### config.mk
export PLATFORM = ihp-sg13g2
export DESIGN_NAME = mult_scheduler
export DESIGN_NICKNAME = d
export VERILOG_FILES = /design/src/rtl/mult_sched_pkg.sv /design/src/rtl/mult_scheduler_shared_mult.sv /design/src/rtl/mult_scheduler.sv
export SDC_FILE = /design/constraint.sdc
export NUM_CORES = 1
export LEC_CHECK = 0
export BUFFER_PORTS_ARGS = -buffer_cell sg13g2_buf_2
export CAP_MARGIN = 10
export CORE_MARGIN = 18
export CORE_UTILIZATION = 45
export DETAILED_ROUTE_END_ITERATION = 8
export GPL_TIMING_DRIVEN = 0
export PLACE_DENSITY_LB_ADDON = 0.15
export SLEW_MARGIN = 20
export SYNTH_ARGS = -nofsm -noshare
export SYNTH_HDL_FRONTEND = slang
export SYNTH_SLANG_ARGS = --single-unit
export TNS_END_PERCENT = 10
### constraint.sdc
create_clock -name clk -period 7.4 [get_ports clk]
set_clock_uncertainty 0.05 [all_clocks]
set_input_delay 1.48 -clock clk [delete_from_list [all_inputs] [get_ports clk]]
set_output_delay 1.48 -clock clk [all_outputs]
set_load 0.02 [all_outputs]
### src/rtl/mult_sched_pkg.sv
// Shared definitions for mult_scheduler: FSM state codes, index sizing and
// saturation limits derived from the operand width.
package mult_sched_pkg;

  localparam logic [2:0] IDLE  = 3'd0;
  localparam logic [2:0] LOAD  = 3'd1;
  localparam logic [2:0] ISSUE = 3'd2;
  localparam logic [2:0] DRAIN = 3'd3;
  localparam logic [2:0] DONE  = 3'd4;

  // Drain counter only has to reach MULT_STAGES-1 (at most 2).
  localparam int DRAIN_W = 2;

  function automatic int idx_width(input int n);
    return (n > 1) ? $clog2(n) : 1;
  endfunction

  function automatic longint sat_max(input int bits);
    return (64'sd1 <<< (bits - 1)) - 64'sd1;
  endfunction

  function automatic longint sat_min(input int bits);
    return -(64'sd1 <<< (bits - 1));
  endfunction

endpackage

### src/rtl/mult_scheduler_shared_mult.sv
// Pipelined signed Q1.(BITSIZE-1) multiplier carrying a channel tag.
// Define MULT_SCHEDULER_ROUND_EN to round half-up instead of truncating.
module shared_mult
  import mult_sched_pkg::*;
#(
  parameter int BITSIZE     = 16,
  parameter int MULT_STAGES = 2,
  parameter int TAG_W       = 2
) (
  input  logic                      clk,
  input  logic                      reset,
  input  logic                      in_valid,
  input  logic [TAG_W-1:0]          in_tag,
  input  logic signed [BITSIZE-1:0] a,
  input  logic signed [BITSIZE-1:0] b,
  output logic                      out_valid,
  output logic [TAG_W-1:0]          out_tag,
  output logic signed [BITSIZE-1:0] result
);

  localparam int PW = 2 * BITSIZE;
  localparam logic signed [PW:0] SAT_HI = (PW + 1)'(sat_max(BITSIZE));
  localparam logic signed [PW:0] SAT_LO = (PW + 1)'(sat_min(BITSIZE));
`ifdef MULT_SCHEDULER_ROUND_EN
  localparam logic signed [PW:0] BIAS = (PW + 1)'(64'sd1 <<< (BITSIZE - 2));
`else
  localparam logic signed [PW:0] BIAS = '0;
`endif

  logic signed [PW-1:0]   prod_pipe [MULT_STAGES];
  logic [TAG_W-1:0]       tag_pipe  [MULT_STAGES];
  logic [MULT_STAGES-1:0] valid_pipe;
  logic signed [PW:0]     biased;
  logic signed [PW:0]     scaled;

  // Raw product enters stage 0 so the multiply maps onto a registered DSP.
  always_ff @(posedge clk or posedge reset) begin
    if (reset) begin
      valid_pipe <= '0;
      for (int i = 0; i < MULT_STAGES; i++) begin
        prod_pipe[i] <= '0;
        tag_pipe[i]  <= '0;
      end
    end else begin
      valid_pipe[0] <= in_valid;
      tag_pipe[0]   <= in_tag;
      prod_pipe[0]  <= $signed({{BITSIZE{a[BITSIZE-1]}}, a}) *
                       $signed({{BITSIZE{b[BITSIZE-1]}}, b});
      for (int i = 1; i < MULT_STAGES; i++) begin
        valid_pipe[i] <= valid_pipe[i-1];
        tag_pipe[i]   <= tag_pipe[i-1];
        prod_pipe[i]  <= prod_pipe[i-1];
      end
    end
  end

  // One extra bit keeps the bias add from wrapping before saturation.
  always_comb begin
    biased = {prod_pipe[MULT_STAGES-1][PW-1], prod_pipe[MULT_STAGES-1]} + BIAS;
    scaled = biased >>> (BITSIZE - 1);
    if (scaled > SAT_HI)
      result = SAT_HI[BITSIZE-1:0];
    else if (scaled < SAT_LO)
      result = SAT_LO[BITSIZE-1:0];
    else
      result = scaled[BITSIZE-1:0];
  end

  assign out_valid = valid_pipe[MULT_STAGES-1];
  assign out_tag   = tag_pipe[MULT_STAGES-1];

endmodule

### src/rtl/mult_scheduler.sv
// Once per LR-clock frame, runs all channel operand pairs through one shared
// multiplier and presents the results together. Rounding: MULT_SCHEDULER_ROUND_EN.
module mult_scheduler
  import mult_sched_pkg::*;
#(
  parameter int BITSIZE     = 16,
  parameter int CHANNELS    = 4,
  parameter int MULT_STAGES = 2
) (
  input  logic                          clk,
  input  logic                          reset,
  input  logic                          lrclk,
  input  logic [CHANNELS-1:0]           enable,
  input  logic [CHANNELS*BITSIZE-1:0]   in1,
  input  logic [CHANNELS*BITSIZE-1:0]   in2,
  output logic [CHANNELS*BITSIZE-1:0]   out,
  output logic                          valid,
  output logic                          busy,
  output logic                          overrun
);

  localparam int KW = idx_width(CHANNELS);
  localparam logic [KW-1:0]      LAST_K = KW'(CHANNELS - 1);
  localparam logic [DRAIN_W-1:0] LAST_D = DRAIN_W'(MULT_STAGES - 1);

  logic                      sync1, sync2, sync3, trig;
  logic [2:0]                state;
  logic [KW-1:0]             k;
  logic [DRAIN_W-1:0]        d_cnt;
  logic [CHANNELS-1:0]       en_snap;
  logic signed [BITSIZE-1:0] a_snap      [CHANNELS];
  logic signed [BITSIZE-1:0] b_snap      [CHANNELS];
  logic signed [BITSIZE-1:0] shadow      [CHANNELS];
  logic signed [BITSIZE-1:0] shadow_next [CHANNELS];
  logic                      res_valid;
  logic [KW-1:0]             res_tag;
  logic signed [BITSIZE-1:0] res;

  // Sync flops reset high so a level already high at reset release is no edge.
  always_ff @(posedge clk or posedge reset) begin
    if (reset) begin
      sync1 <= 1'b1;
      sync2 <= 1'b1;
      sync3 <= 1'b1;
      trig  <= 1'b0;
    end else begin
      sync1 <= lrclk;
      sync2 <= sync1;
      sync3 <= sync2;
      trig  <= sync2 & ~sync3;
    end
  end

  shared_mult #(
    .BITSIZE     (BITSIZE),
    .MULT_STAGES (MULT_STAGES),
    .TAG_W       (KW)
  ) u_mult (
    .clk       (clk),
    .reset     (reset),
    .in_valid  (state == ISSUE),
    .in_tag    (k),
    .a         (a_snap[k]),
    .b         (b_snap[k]),
    .out_valid (res_valid),
    .out_tag   (res_tag),
    .result    (res)
  );

  always_comb begin
    shadow_next = shadow;
    if (res_valid)
      shadow_next[res_tag] = en_snap[res_tag] ? res : '0;
  end

  assign busy = (state != IDLE);

  // out is loaded from shadow_next so the final product lands in the DONE cycle.
  always_ff @(posedge clk or posedge reset) begin
    if (reset) begin
      state   <= IDLE;
      k       <= '0;
      d_cnt   <= '0;
      en_snap <= '0;
      out     <= '0;
      valid   <= 1'b0;
      overrun <= 1'b0;
      for (int i = 0; i < CHANNELS; i++) begin
        a_snap[i] <= '0;
        b_snap[i] <= '0;
        shadow[i] <= '0;
      end
    end else begin
      valid  <= 1'b0;
      shadow <= shadow_next;
      if (trig && state != IDLE)
        overrun <= 1'b1;
      case (state)
        IDLE: if (trig) state <= LOAD;
        LOAD: begin
          en_snap <= enable;
          for (int i = 0; i < CHANNELS; i++) begin
            a_snap[i] <= in1[i*BITSIZE +: BITSIZE];
            b_snap[i] <= in2[i*BITSIZE +: BITSIZE];
          end
          k     <= '0;
          state <= ISSUE;
        end
        ISSUE: begin
          if (k == LAST_K) begin
            d_cnt <= '0;
            state <= DRAIN;
          end else begin
            k <= k + 1'b1;
          end
        end
        DRAIN: begin
          if (d_cnt == LAST_D) begin
            for (int i = 0; i < CHANNELS; i++)
              out[i*BITSIZE +: BITSIZE] <= shadow_next[i];
            valid <= 1'b1;
            state <= DONE;
          end else begin
            d_cnt <= d_cnt + 1'b1;
          end
        end
        DONE:    state <= IDLE;
        default: state <= IDLE;
      endcase
    end
  end

endmodule

# Word-level counts from Yosys, hierarchy flattened
# Cells that the tools add are included.
# W data, S select, Z words.
# classes
n_mux	26
addsub	2
n_bitwise	4
n_mul	1
magnitude_cmp	6
reduce_logical	10
eq_ne	10
# ops
op	n
$mux W16	8
$bmux W16 S2	2
$bwmux W64	1
$mux W64	1
$demux W16 S2	1
$mul A16 B16 Y32	1
$gt A17 B16 Y1 const B	1
$lt A17 B16 Y1 const B	1
$pmux W3 S4	1
$ne A2 B2 Y1 const B	5
$mux W3	3
$pmux W2 S2	2
$eq A3 B2 Y1 const B	2
$ge A3 B3 Y1 const B	2
$mux W2	3
$not A2 Y3	2
$reduce_and A3 Y1	2
$add A2 B1 Y2 const B	2
$reduce_and A2 Y1	2
$reduce_bool A2 Y1	2
$eq A3 B1 Y1 const B	1
$logic_not A3 Y1	1
$lt A2 B3 Y1 const B	1
$lt A3 B1 Y1 const B	1
other kinds (8)	11
# word_totals
out_inout_bits	67
ff_bits	343
wordCells	87
input_bits	135

# Logic depth before layout (Yosys ltp)
# Gate-level depths: netlist (run 1).
# depth
depth_word	7
mapped_depth	37
ltp_nobuf	27

# Cells and area by module
# From an unflattened synthesis (run 1), not the netlist that was laid out.
# hier_totals
cells_unflattened	3359
area_unflattened_um2	49880.5
# by_module_without_submodules
mod	cells_per_inst	instances	area_each_um2	seq_area_each_um2
shared_mult	2534	1	28664.7	1959.6
mult_scheduler	825	1	21215.8	13373.9

# Worst setup path before layout (run 1)
# No wires, ideal clock.
# synth_path
path_kind	reg-to-reg
startpoint	reg k[0]
endpoint	reg u_mult.prod_pipe[63] (netlist name)
setup_time_ns	0.125
stages_incl_launch_ff	34
period_less_slack_ns	4.280
t_arrival_ns	4.104
t_required_ns	7.225
setup_slack_ns	3.120
path_buffers	6
cell_sequence	dfrbpq_1 -> buf_16 -> buf_16 -> mux4_1 -> buf_8 -> buf_16 -> nand2_2 -> xor2_1 -> xor2_1 -> xnor2_1 -> xnor2_1 -> xor2_1 -> xnor2_1 -> nand3_1 -> a221oi_1 -> xnor2_1 -> xnor2_1 -> and2_1 -> or4_1 -> a221oi_1 -> a21o_2 -> buf_8 -> nand3_1 -> a21oi_1 -> a21oi_2 -> a221oi_1 -> a221oi_1 -> o21ai_1 -> a21oi_2 -> o21ai_1 -> buf_4 -> a21o_1 -> a221oi_1 -> xnor2_1
# synth_via
elab_chain_cells	5
elab_cells_between_ends	8
cone_classes	mul (1); mux (6); bitwise (1)
# synth_lines
item	line	text
start: declaration	mult_scheduler.sv:28	logic [KW-1:0] k;
start signal: assignment	mult_scheduler.sv:114	k <= k + 1'b1;
$not A2 Y3 (implied by the code) (*)	mult_scheduler.sv:63, mult_scheduler.sv:64	
$bmux W16 S2 (on tied branches)	mult_scheduler.sv:63, mult_scheduler.sv:64	
$mux W16 (on tied branches) (2 in a row)	mult_scheduler.sv:63, mult_scheduler.sv:64	
$mul A16 B16 Y32 (*)	mult_scheduler_shared_mult.sv:47	prod_pipe[0] <= $signed({{BITSIZE{a[BITSIZE-1]}}, a}) *
end signal: indexed assignment	mult_scheduler_shared_mult.sv:52	prod_pipe[i] <= prod_pipe[i-1];
end: declaration	mult_scheduler_shared_mult.sv:30	logic signed [PW-1:0] prod_pipe [MULT_STAGES];
# Mark *: on every way between the ends. The rest lies on a longest branch, timed or not. The select of a mux whose other input is x is not followed.
# A chain may end at the register's enable or synchronous reset.

# Worst setup path in the final report (run 1)
# layout_path
startpoint	reg k[0]
endpoint	reg u_mult.prod_pipe[62] (netlist name)
# The elaborated chain is that of the path after synthesis.

==> results.toml, run 1 <==
[clocking]
clock_latency_ns = 0.28
ctsHoldBuffers = 0
cts.sinks = 313
post_cts_resized = 0
cts-htree-levels = 3
numCtsBuffers = 49
root_buffer = "buf_16"
cts_tree = "built"
cts_setup_buffers = 0
clk_pin_slew_worst_paths_ns = 0.02
cts.path.max_buffers = 3

[global_routing]
grt.busiest_layer = "Metal2"
grt_antenna_before_repair = 0
metal4_usage_pct = 0.361
grt_pass1_vias = 22300
track_usage_pct = 10.8
use_metal3_pct = 18.1
grt_overflow = 0
grt_pass1_wl_microns = 161000
metal2_usage_pct = 25.2
grt_max_degree = 9

[sta]
relSlewSlack_pct = 77.4
drv_slew = 0
hold_violations = 0
period_needed_ns = 6.64
tightest_slew_ns = 0.566
finalCritPeriodShare_pct = 89.8
rsz0062_at_grt = "false"
setup_violations = 0
hold_slack_ns = 0.136
fmax_mhz = 151
drv_fanout = 0

[outcome]
status = "completed"

[synth]
ys_top_cells_by_area = "dfrbpq_1 33%, xnor2_1 12%, mux2_1 10%"
ys_warn_count = 1
syn_inst = 2988
synth-seq-cells = 313
synthFlopType = "dfrbpq_1"
synth_fp_nets = 3123
netlist_area_sq_mm = 0.0460
ys_seq_area_share_pct = 33.3
yosysTopAreaCellShare_pct = 33.3
syn_area_per_cell_sq_um = 15.4
synth_top_cell_by_area = "dfrbpq_1"
netlist-cell-type-count = 38

[worst_setup_path]
endpoint = "u_mult.prod_pipe[62]"
r2r_end = "u_mult.prod_pipe[62]"
arrival_ns = 6.73
cpMaxStageDelayCell = "buf_1"
crit_path_end_kind = "register"
slowest_delay_ns = 0.44
critPathMaxFanout = 8
worstSetupStartpoint = "k[0]"
required_ns = 7.49
r2r_setup_slack_ns = 0.76
crit_type = "reg -> reg"
reg2reg_depth = 41
crit_top_cell = "a221oi_1"
r2r-start = "k[0]"
startpoint_type = "register"

[placement]
dp_hpwl_microns = 88200
place.port_buffers = 201
place_congestion = 0.578
placed_cells = 3374

[routing]
routed_wl_microns = 107000
wire_per_inst_microns = 31.2
remaining_drc_errors = 0
drt-pass1-iter-count = 5
vias_per_cell = 6.47
vias = 22200
first_iter_violations = 1259
final_antenna_net_count = 0

[cells_and_area]
fill_cells = 5791
fin_cells = 3425
area_delta_synth_final_pct = 11.8
layout.nets = 3560
diodes = 0
drive_gt1_share_pct = 11.3
final_util_pct = 50.8

[flow_run]
max_cap_violations = 0

[die]
die_w_microns = 356
start_util_pct = 45.4
ios = 202
dieHeight_microns = 356
row_count = 84
dieArea_sq_mm = 0.127
tap_cells = 0
core_sq_mm = 0.101

[worst_hold_path]
hold_class = "reg -> reg"
==> metal layers <==
metal	wire, microns	share of wire (%)
Metal2	52900	49
Metal3	49700	46
Metal4	4280	4.0
Metal5	74	0.069
==> final cells by class <==
cell class | instances | area, sq um | share of cell area (%)
plain buffers | 266 | 3110 | 6.05
repair buffers | 386 | 3170 | 6.15
clock inverters | 1 | 5.44 | 0.0106
clock buffers | 50 | 2270 | 4.41
flip-flops and latches | 313 | 15300 | 29.8
inverters | 84 | 457 | 0.889
multi-input cells | 2325 | 27100 | 52.7
==> sequential cells by signal, indices dropped and copies added (netlist names), 2 cells and up <==
name	flops
a_snap	64
b_snap	64
out	64
shadow	64
u_mult.prod_pipe	34
en_snap	4
state	3
d_cnt	2
k	2
u_mult.out_tag	2
u_mult.tag_pipe	2
u_mult.valid_pipe	2
==> worst min-delay path by stage <==
stage | start | end | slack (ns) | cells after the start
6_report | u_mult.prod_pipe[53] | u_mult.prod_pipe[21] | 0.14 | 0
5_1_grt | u_mult.prod_pipe[48] | u_mult.prod_pipe[16] | 0.11 | 0
4_1_cts | u_mult.prod_pipe[53] | u_mult.prod_pipe[21] | 0.08 | 0
3_5_place_dp | u_mult.prod_pipe[47] | u_mult.prod_pipe[15] | 0.13 | 0
3_3_place_gp | sync1 | sync2 | 0.13 | 0
2_1_floorplan | sync1 | sync2 | 0.13 | 0
==> kinds of logic (layout without fill, tap and decap cells) <==
kind of cell / Yosys count / after routing / share of synthesized area (%)
AOI/OAI and AO/OA: 571 / 571 / 12.6
buffers and inverters: 350 / 787 / 7.76
muxes: 296 / 296 / 13.1
and+or+nand+nor: 927 / 927 / 16.5
xor gates and xnor gates: 531 / 531 / 16.8
DFF: 313 / 313 / 33.3
==> cells in the final DEF (no fill, tap or decap), types with 9 or more instances in the layout <==
cell type	count
a22oi_1	57
buf_16	59
mux2_1	263
buf_8	33
a221oi_1	28
buf_2	239
o21ai_1	241
nor2b_1	33
xnor2_1	390
or3_1	9
nor2_1	163
nand2b_1	49
and3_1	11
dfrbpq_1	313
nand2_2	9
xor2_1	141
a21oi_1	151
nand4_1	39
and2_1	50
or2_1	36
a21o_1	85
inv_1	85
mux4_1	33
buf_1	339
nand2_1	430
nand3_1	52
buf_4	32
nor3_1	27
==> cells in the mapped netlist (11+ instances only) <==
cell,count
a21o_1,85
a21oi_1,151
a221oi_1,28
a22oi_1,57
and2_1,50
and3_1,11
buf_1,154
buf_2,38
buf_4,32
buf_8,33
dfrbpq_1,313
inv_1,84
mux2_1,263
mux4_1,33
nand2_1,430
nand2b_1,49
nand3_1,52
nand4_1,39
nor2_1,163
nor2b_1,33
nor3_1,27
o21ai_1,241
or2_1,36
xnor2_1,390
xor2_1,141
==> worst max-delay path: cells and delay by family (launching register included) <==
kind,cells,cell delay (ns)
muxes,2,0.50
and+or+nand+nor,5,0.77
DFF,1,0.23
buffers and inverters,15,2.49
xor gates and xnor gates,3,0.40
AOI/OAI and AO/OA,16,2.09
==> stage by stage <==
step                TNS, ns  setup WS, ns  cell area, sq um
floorplan                 0         0.386             46000
CTS                       0         0.752             51500
detailed placement        0         0.834             49200
global placement    -438.93         -1.66             47800
global route              0         0.268             51500
finish                    0         0.758             51500
Power of run 1 is not shown: default switching activity piles up to over one toggle a cycle in this logic, so the estimate is an artifact.
==> run 2: changes to the inputs <==
--- a/config.mk
+++ b/config.mk
@@ -9,6 +9,7 @@
 export CAP_MARGIN = 10
 export CORE_MARGIN = 18
 export CORE_UTILIZATION = 45
+export CTS_BUF_LIST = sg13g2_buf_4 sg13g2_buf_8
 export DETAILED_ROUTE_END_ITERATION = 8
 export GPL_TIMING_DRIVEN = 0
 export PLACE_DENSITY_LB_ADDON = 0.15
==> constraint.sdc (replaced) <==
create_clock -name clk -period 7.5 [get_ports clk]
set_clock_uncertainty 0.05 [all_clocks]
set_input_delay 1.5 -clock clk [delete_from_list [all_inputs] [get_ports clk]]
set_output_delay 1.5 -clock clk [all_outputs]
set_load 0.02 [all_outputs]
==> run 2 against run 1 <==
  * Count of clock-buffer cells in the layout did not move
  * Global-route usage is 0.080 points lower
  * Maximum frequency is 0.58% higher
  * Via count is essentially flat
  * Die area is the same
  * Cell area decreased by 2.1%
  * Register-to-register slack improved by 0.14 ns
  * Routed wire length decreased by 0.80%
  * Worst setup slack better by 0.14 ns
  * Worst hold slack improved by 0.0037 ns
  * Critical endpoint unchanged
  * Largest cell class unchanged
  * Highest routed layer unchanged
==> results.toml, run 2 (synthesis results as in run 1) <==
[sta]
rsz0062_at_grt = "false"
hold_slack_ns = 0.140
fmax_mhz = 151
relSlewSlack_pct = 77.9
setup_violations = 0
finalCritPeriodShare_pct = 88.0
period_needed_ns = 6.60
drv_fanout = 0
hold_violations = 0
setup_tns_ns = 0
drv_slew = 0
tightest_slew_ns = 0.554

[cells_and_area]
fill_cells = 5900
area_delta_synth_final_pct = 9.47
drive_gt1_share_pct = 11.4
layout.nets = 3560
final_util_pct = 49.7
fin_cells = 3425
regArea_sq_mm = 0.0153
multiInputGateArea_sq_mm = 0.0271
final_cell_mix = "430 x nand2_1, 390 x xnor2_1, 339 x buf_1"
final_common_cell = "nand2_1"
diodes = 0

[worst_setup_path]
r2r-start = "k[0]"
crit_type = "reg -> reg"
path_depth = 41
cpLargestDelayFamily = "buffers and inverters"
arrival_ns = 6.71
crit_path_end_kind = "register"
endpoint = "u_mult.prod_pipe[62]"
r2r_end = "u_mult.prod_pipe[62]"
startpoint_type = "register"
crit_top_cell = "a221oi_1"
reg2reg_depth = 41
cpMaxStageDelayCell = "buf_1"
worstSetupStartpoint = "k[0]"
required_ns = 7.61
r2r_setup_slack_ns = 0.90
critPathMaxFanout = 8
slowest_delay_ns = 0.43
cp_num_buf_inv = 15

[clocking]
cts_setup_buffers = 0
ctsHoldBuffers = 0
numCtsBuffers = 49
clock_latency_ns = 0.30
cts-htree-levels = 3
cts.sinks = 313
cts.path.max_buffers = 3
cts_tree = "built"
post_cts_resized = 0
clk_pin_slew_worst_paths_ns = 0.03
root_buffer = "buf_8"

[die]
dieArea_sq_mm = 0.127
row_count = 84
tap_cells = 0
core_sq_mm = 0.101
die_w_microns = 356
dieHeight_microns = 356
start_util_pct = 45.4
ios = 202

[global_routing]
grt_antenna_before_repair = 0
grt_pass1_wl_microns = 159000
grt_pass1_vias = 22300
grt_overflow = 0
track_usage_pct = 10.7
grt_max_degree = 9

[routing]
vias = 22200
first_iter_violations = 1306
drt-pass1-iter-count = 5
final_antenna_net_count = 0
wire_per_inst_microns = 31.0
routed_wl_microns = 106000
remaining_drc_errors = 0
vias_per_cell = 6.47

[flow_run]
max_cap_violations = 0

[placement]
place_congestion = 0.578
place.port_buffers = 201
placed_cells = 3374
dp_hpwl_microns = 88200

[outcome]
status = "completed"

[worst_hold_path]
hold_class = "reg -> reg"
-- run 2: stage by stage --
stage	cell area, sq um	worst slack [ns]
after CTS	50400	0.923
after floorplan	46000	0.466
after global routing	50400	0.369
final	50400	0.897
after detailed placement	49200	0.934
after global placement	47800	-1.58
-- run 2: worst reg2reg max path, delay by kind of cell, from the launching register on --
family,cells,stage delay [ns]
buffers and inverters,15,2.47
AO/OA/AOI/OAI,16,2.09
AND/OR/NAND/NOR,5,0.78
flip-flops,1,0.23
XOR/XNOR,3,0.39
multiplexers,2,0.48
-- run 2: area by class of cell --
| cell class | count | area share (%) |
|---|---|---|
| clock inverter | 1 | 0.0216 |
| buffer | 266 | 6.18 |
| clock buffer | 50 | 2.34 |
| multi-input combinational | 2325 | 53.8 |
| timing repair buffer | 386 | 6.29 |
| sequential | 313 | 30.4 |
| inverter | 84 | 0.908 |
-- run 2: worst min-delay path by stage --
stage | from | endpoint | slack (ns) | cells past startpoint
finish | u_mult.valid_pipe[0] | u_mult.valid_pipe[1] | 0.14 | 0
global route | u_mult.valid_pipe[0] | u_mult.valid_pipe[1] | 0.14 | 0
CTS | u_mult.valid_pipe[0] | u_mult.valid_pipe[1] | 0.14 | 0
global placement | sync1 | sync2 | 0.13 | 0
floorplan | sync1 | sync2 | 0.13 | 0
detailed placement | u_mult.prod_pipe[47] | u_mult.prod_pipe[15] | 0.13 | 0
-- run 2: layer usage --
| metal | global-route usage (%) | up-vias | routed length [microns] |
|---|---|---|---|
| Metal1 | - | 11200 | - |
| Metal2 | 24.8 | 10200 | 51600 |
| Metal3 | 18.1 | 770 | 49300 |
| Metal4 | 0.468 | 19 | 5000 |
| Metal5 | 0 | - | 87 |
Power of run 2 is left out for the same reason.
==> run 3: changes to the inputs <==
--- a/config.mk
+++ b/config.mk
@@ -5,16 +5,17 @@
 export SDC_FILE = /design/constraint.sdc
 export NUM_CORES = 1
 export LEC_CHECK = 0
-export BUFFER_PORTS_ARGS = -buffer_cell sg13g2_buf_2
 export CAP_MARGIN = 10
 export CORE_MARGIN = 18
 export CORE_UTILIZATION = 45
 export CTS_BUF_LIST = sg13g2_buf_4 sg13g2_buf_8
 export DETAILED_ROUTE_END_ITERATION = 8
+export DONT_BUFFER_PORTS = 1
 export GPL_TIMING_DRIVEN = 0
 export PLACE_DENSITY_LB_ADDON = 0.15
 export SLEW_MARGIN = 20
 export SYNTH_ARGS = -nofsm -noshare
 export SYNTH_HDL_FRONTEND = slang
+export SYNTH_HIERARCHICAL = 1
 export SYNTH_SLANG_ARGS = --single-unit
 export TNS_END_PERCENT = 10
==> run 3 against run 2 <==
  * Global-route usage shrank 0.074 points
  * Sequential share of layout area shrank 1.3 points
  * Via count grew 9.3%
  * First-iteration DRC count grew 12%
  * Utilization shrank 1.6 points
  * Largest cell class unchanged
==> results.toml, run 3 <==
[cells_and_area]
area_delta_synth_final_pct = 5.50
fill_cells = 6421
final_common_cell = "nand2_1"
layout.nets = 3759
drive_gt1_share_pct = 8.97
final_util_pct = 48.1
diodes = 0
final_cell_mix = "507 x nand2_1, 364 x xnor2_1, 330 x buf_1"

[global_routing]
grt_antenna_before_repair = 0
grt_overflow = 0
grt_pass1_vias = 24000
grt_max_degree = 9
track_usage_pct = 10.6
grt_pass1_wl_microns = 171000

[die]
dieHeight_microns = 369
ios = 202
dieArea_sq_mm = 0.136
row_count = 87
die_w_microns = 369
tap_cells = 0
core_sq_mm = 0.109
start_util_pct = 45.6

[synth]
syn_area_per_cell_sq_um = 14.9
netlist_area_sq_mm = 0.0499
synthFlopType = "dfrbpq_1"
ys_seq_area_share_pct = 30.7
synth.most_common_cell = "nand2_1"
netlist-cell-type-count = 43
synth_fp_nets = 3494
synth-seq-cells = 313
ys_top_cells_by_area = "dfrbpq_1 31%, xnor2_1 11%, mux2_1 7.6%"
ys_warn_count = 4
synth_common_cells = "507 x nand2_1, 364 x xnor2_1, 328 x o21ai_1"
syn_inst = 3359
synth_top_cell_by_area = "dfrbpq_1"
yosysTopAreaCellShare_pct = 30.7

[clocking]
ctsHoldBuffers = 0
cts_setup_buffers = 0
cts_tree = "built"
post_cts_resized = 0
root_buffer = "buf_8"
numCtsBuffers = 49
cts.sinks = 313
cts.path.max_buffers = 3
cts-htree-levels = 3
clk_pin_slew_worst_paths_ns = 0.03
clock_latency_ns = 0.30

[worst_setup_path]
cp_num_buf_inv = 13
r2r-start = "k[0]"
reg2reg_depth = 38
cpMaxStageDelayCell = "buf_1"
cpLargestDelayFamily = "buffers and inverters"
r2r_end = "u_mult/prod_pipe[63]"
r2r_setup_slack_ns = 0.58
required_ns = 7.58
crit_path_end_kind = "register"
startpoint_type = "register"
path_depth = 38
critPathMaxFanout = 8
crit_type = "reg -> reg"
arrival_ns = 7.00
slowest_delay_ns = 0.37

[routing]
vias_per_cell = 6.68
drt-pass1-iter-count = 5
final_antenna_net_count = 0
vias = 24200
remaining_drc_errors = 0
first_iter_violations = 1458
wire_per_inst_microns = 31.6
routed_wl_microns = 115000

[sta]
finalCritPeriodShare_pct = 92.2
fin_ws_ns = 0.583
drv_slew = 0
fmax_mhz = 145
rsz0062_at_grt = "false"
tightest_slew_ns = 0.597
relSlewSlack_pct = 76.2
hold_violations = 0
setup_violations = 0
period_needed_ns = 6.92
drv_fanout = 0

[placement]
place.port_buffers = 0
place_congestion = 0.542
place_ws_ns = 0.531
dp_hpwl_microns = 95700

[worst_hold_path]
hold_depth = 0
hold_class = "reg -> reg"
worstHoldStart = "u_mult/tag_pipe[2]"
min_to = "u_mult/out_tag[0]"

[flow_run]
max_cap_violations = 0

[outcome]
status = "completed"
==> run 3: cell type report <==
class / count / area [sq um] / area share (%)
flip-flops and latches: 313 / 15300 / 29.1
inverters: 99 / 546 / 1.04
multi-input cells: 2632 / 29300 / 55.7
repair buffers: 214 / 1550 / 2.95
clock inverters: 1 / 10.9 / 0.0207
clock buffers: 50 / 1180 / 2.24
plain buffers: 315 / 4680 / 8.88
==> run 3: cells by family (layout without fill, tap and decap cells) <==
family          count (synthesis)  in the layout  share of synthesized area (%)
compound gates                686            686                           13.8
xor+xnor                      505            505                           14.7
buf+inv                       414            679                           10.5
flops                         313            313                           30.7
mux                           245            245                           10.2
simple gates                 1196           1196                           20.1
==> run 3: worst max path at each step <==
stage	from	end	slack, ns
2_1_floorplan	reset	a_snap[0]	1.13
3_3_place_gp	reset	a_snap[55]	-0.50
3_5_place_dp	k[0]	u_mult/prod_pipe[63]	0.53
4_1_cts	k[0]	u_mult/prod_pipe[63]	0.52
5_1_grt	k[0]	u_mult/prod_pipe[63]	0.09
6_report	k[0]	u_mult/prod_pipe[63]	0.58
==> run 3: routing by layer <==
layer	wire, microns	up-vias	track usage (%)
Metal1	-	12100	-
Metal2	57300	11200	25.5
Metal3	51200	870	17.3
Metal4	5970	18	0.482
Metal5	58	-	0
==> run 3: stage by stage <==
| step | hold WS [ns] | setup TNS (ns) | cell area, sq um | std cells |
|---|---|---|---|---|
| global placement | 0.134 | -72.41 | 49900 | 3359 |
| finish | 0.136 | 0 | 52600 | 3624 |
| CTS | 0.131 | 0 | 52600 | 3624 |
| global route | 0.144 | 0 | 52600 | 3624 |
| floorplan | 0.134 | 0 | 49900 | 3359 |
| detailed placement | 0.134 | 0 | 51400 | 3573 |
Power of run 3 is left out for the same reason.
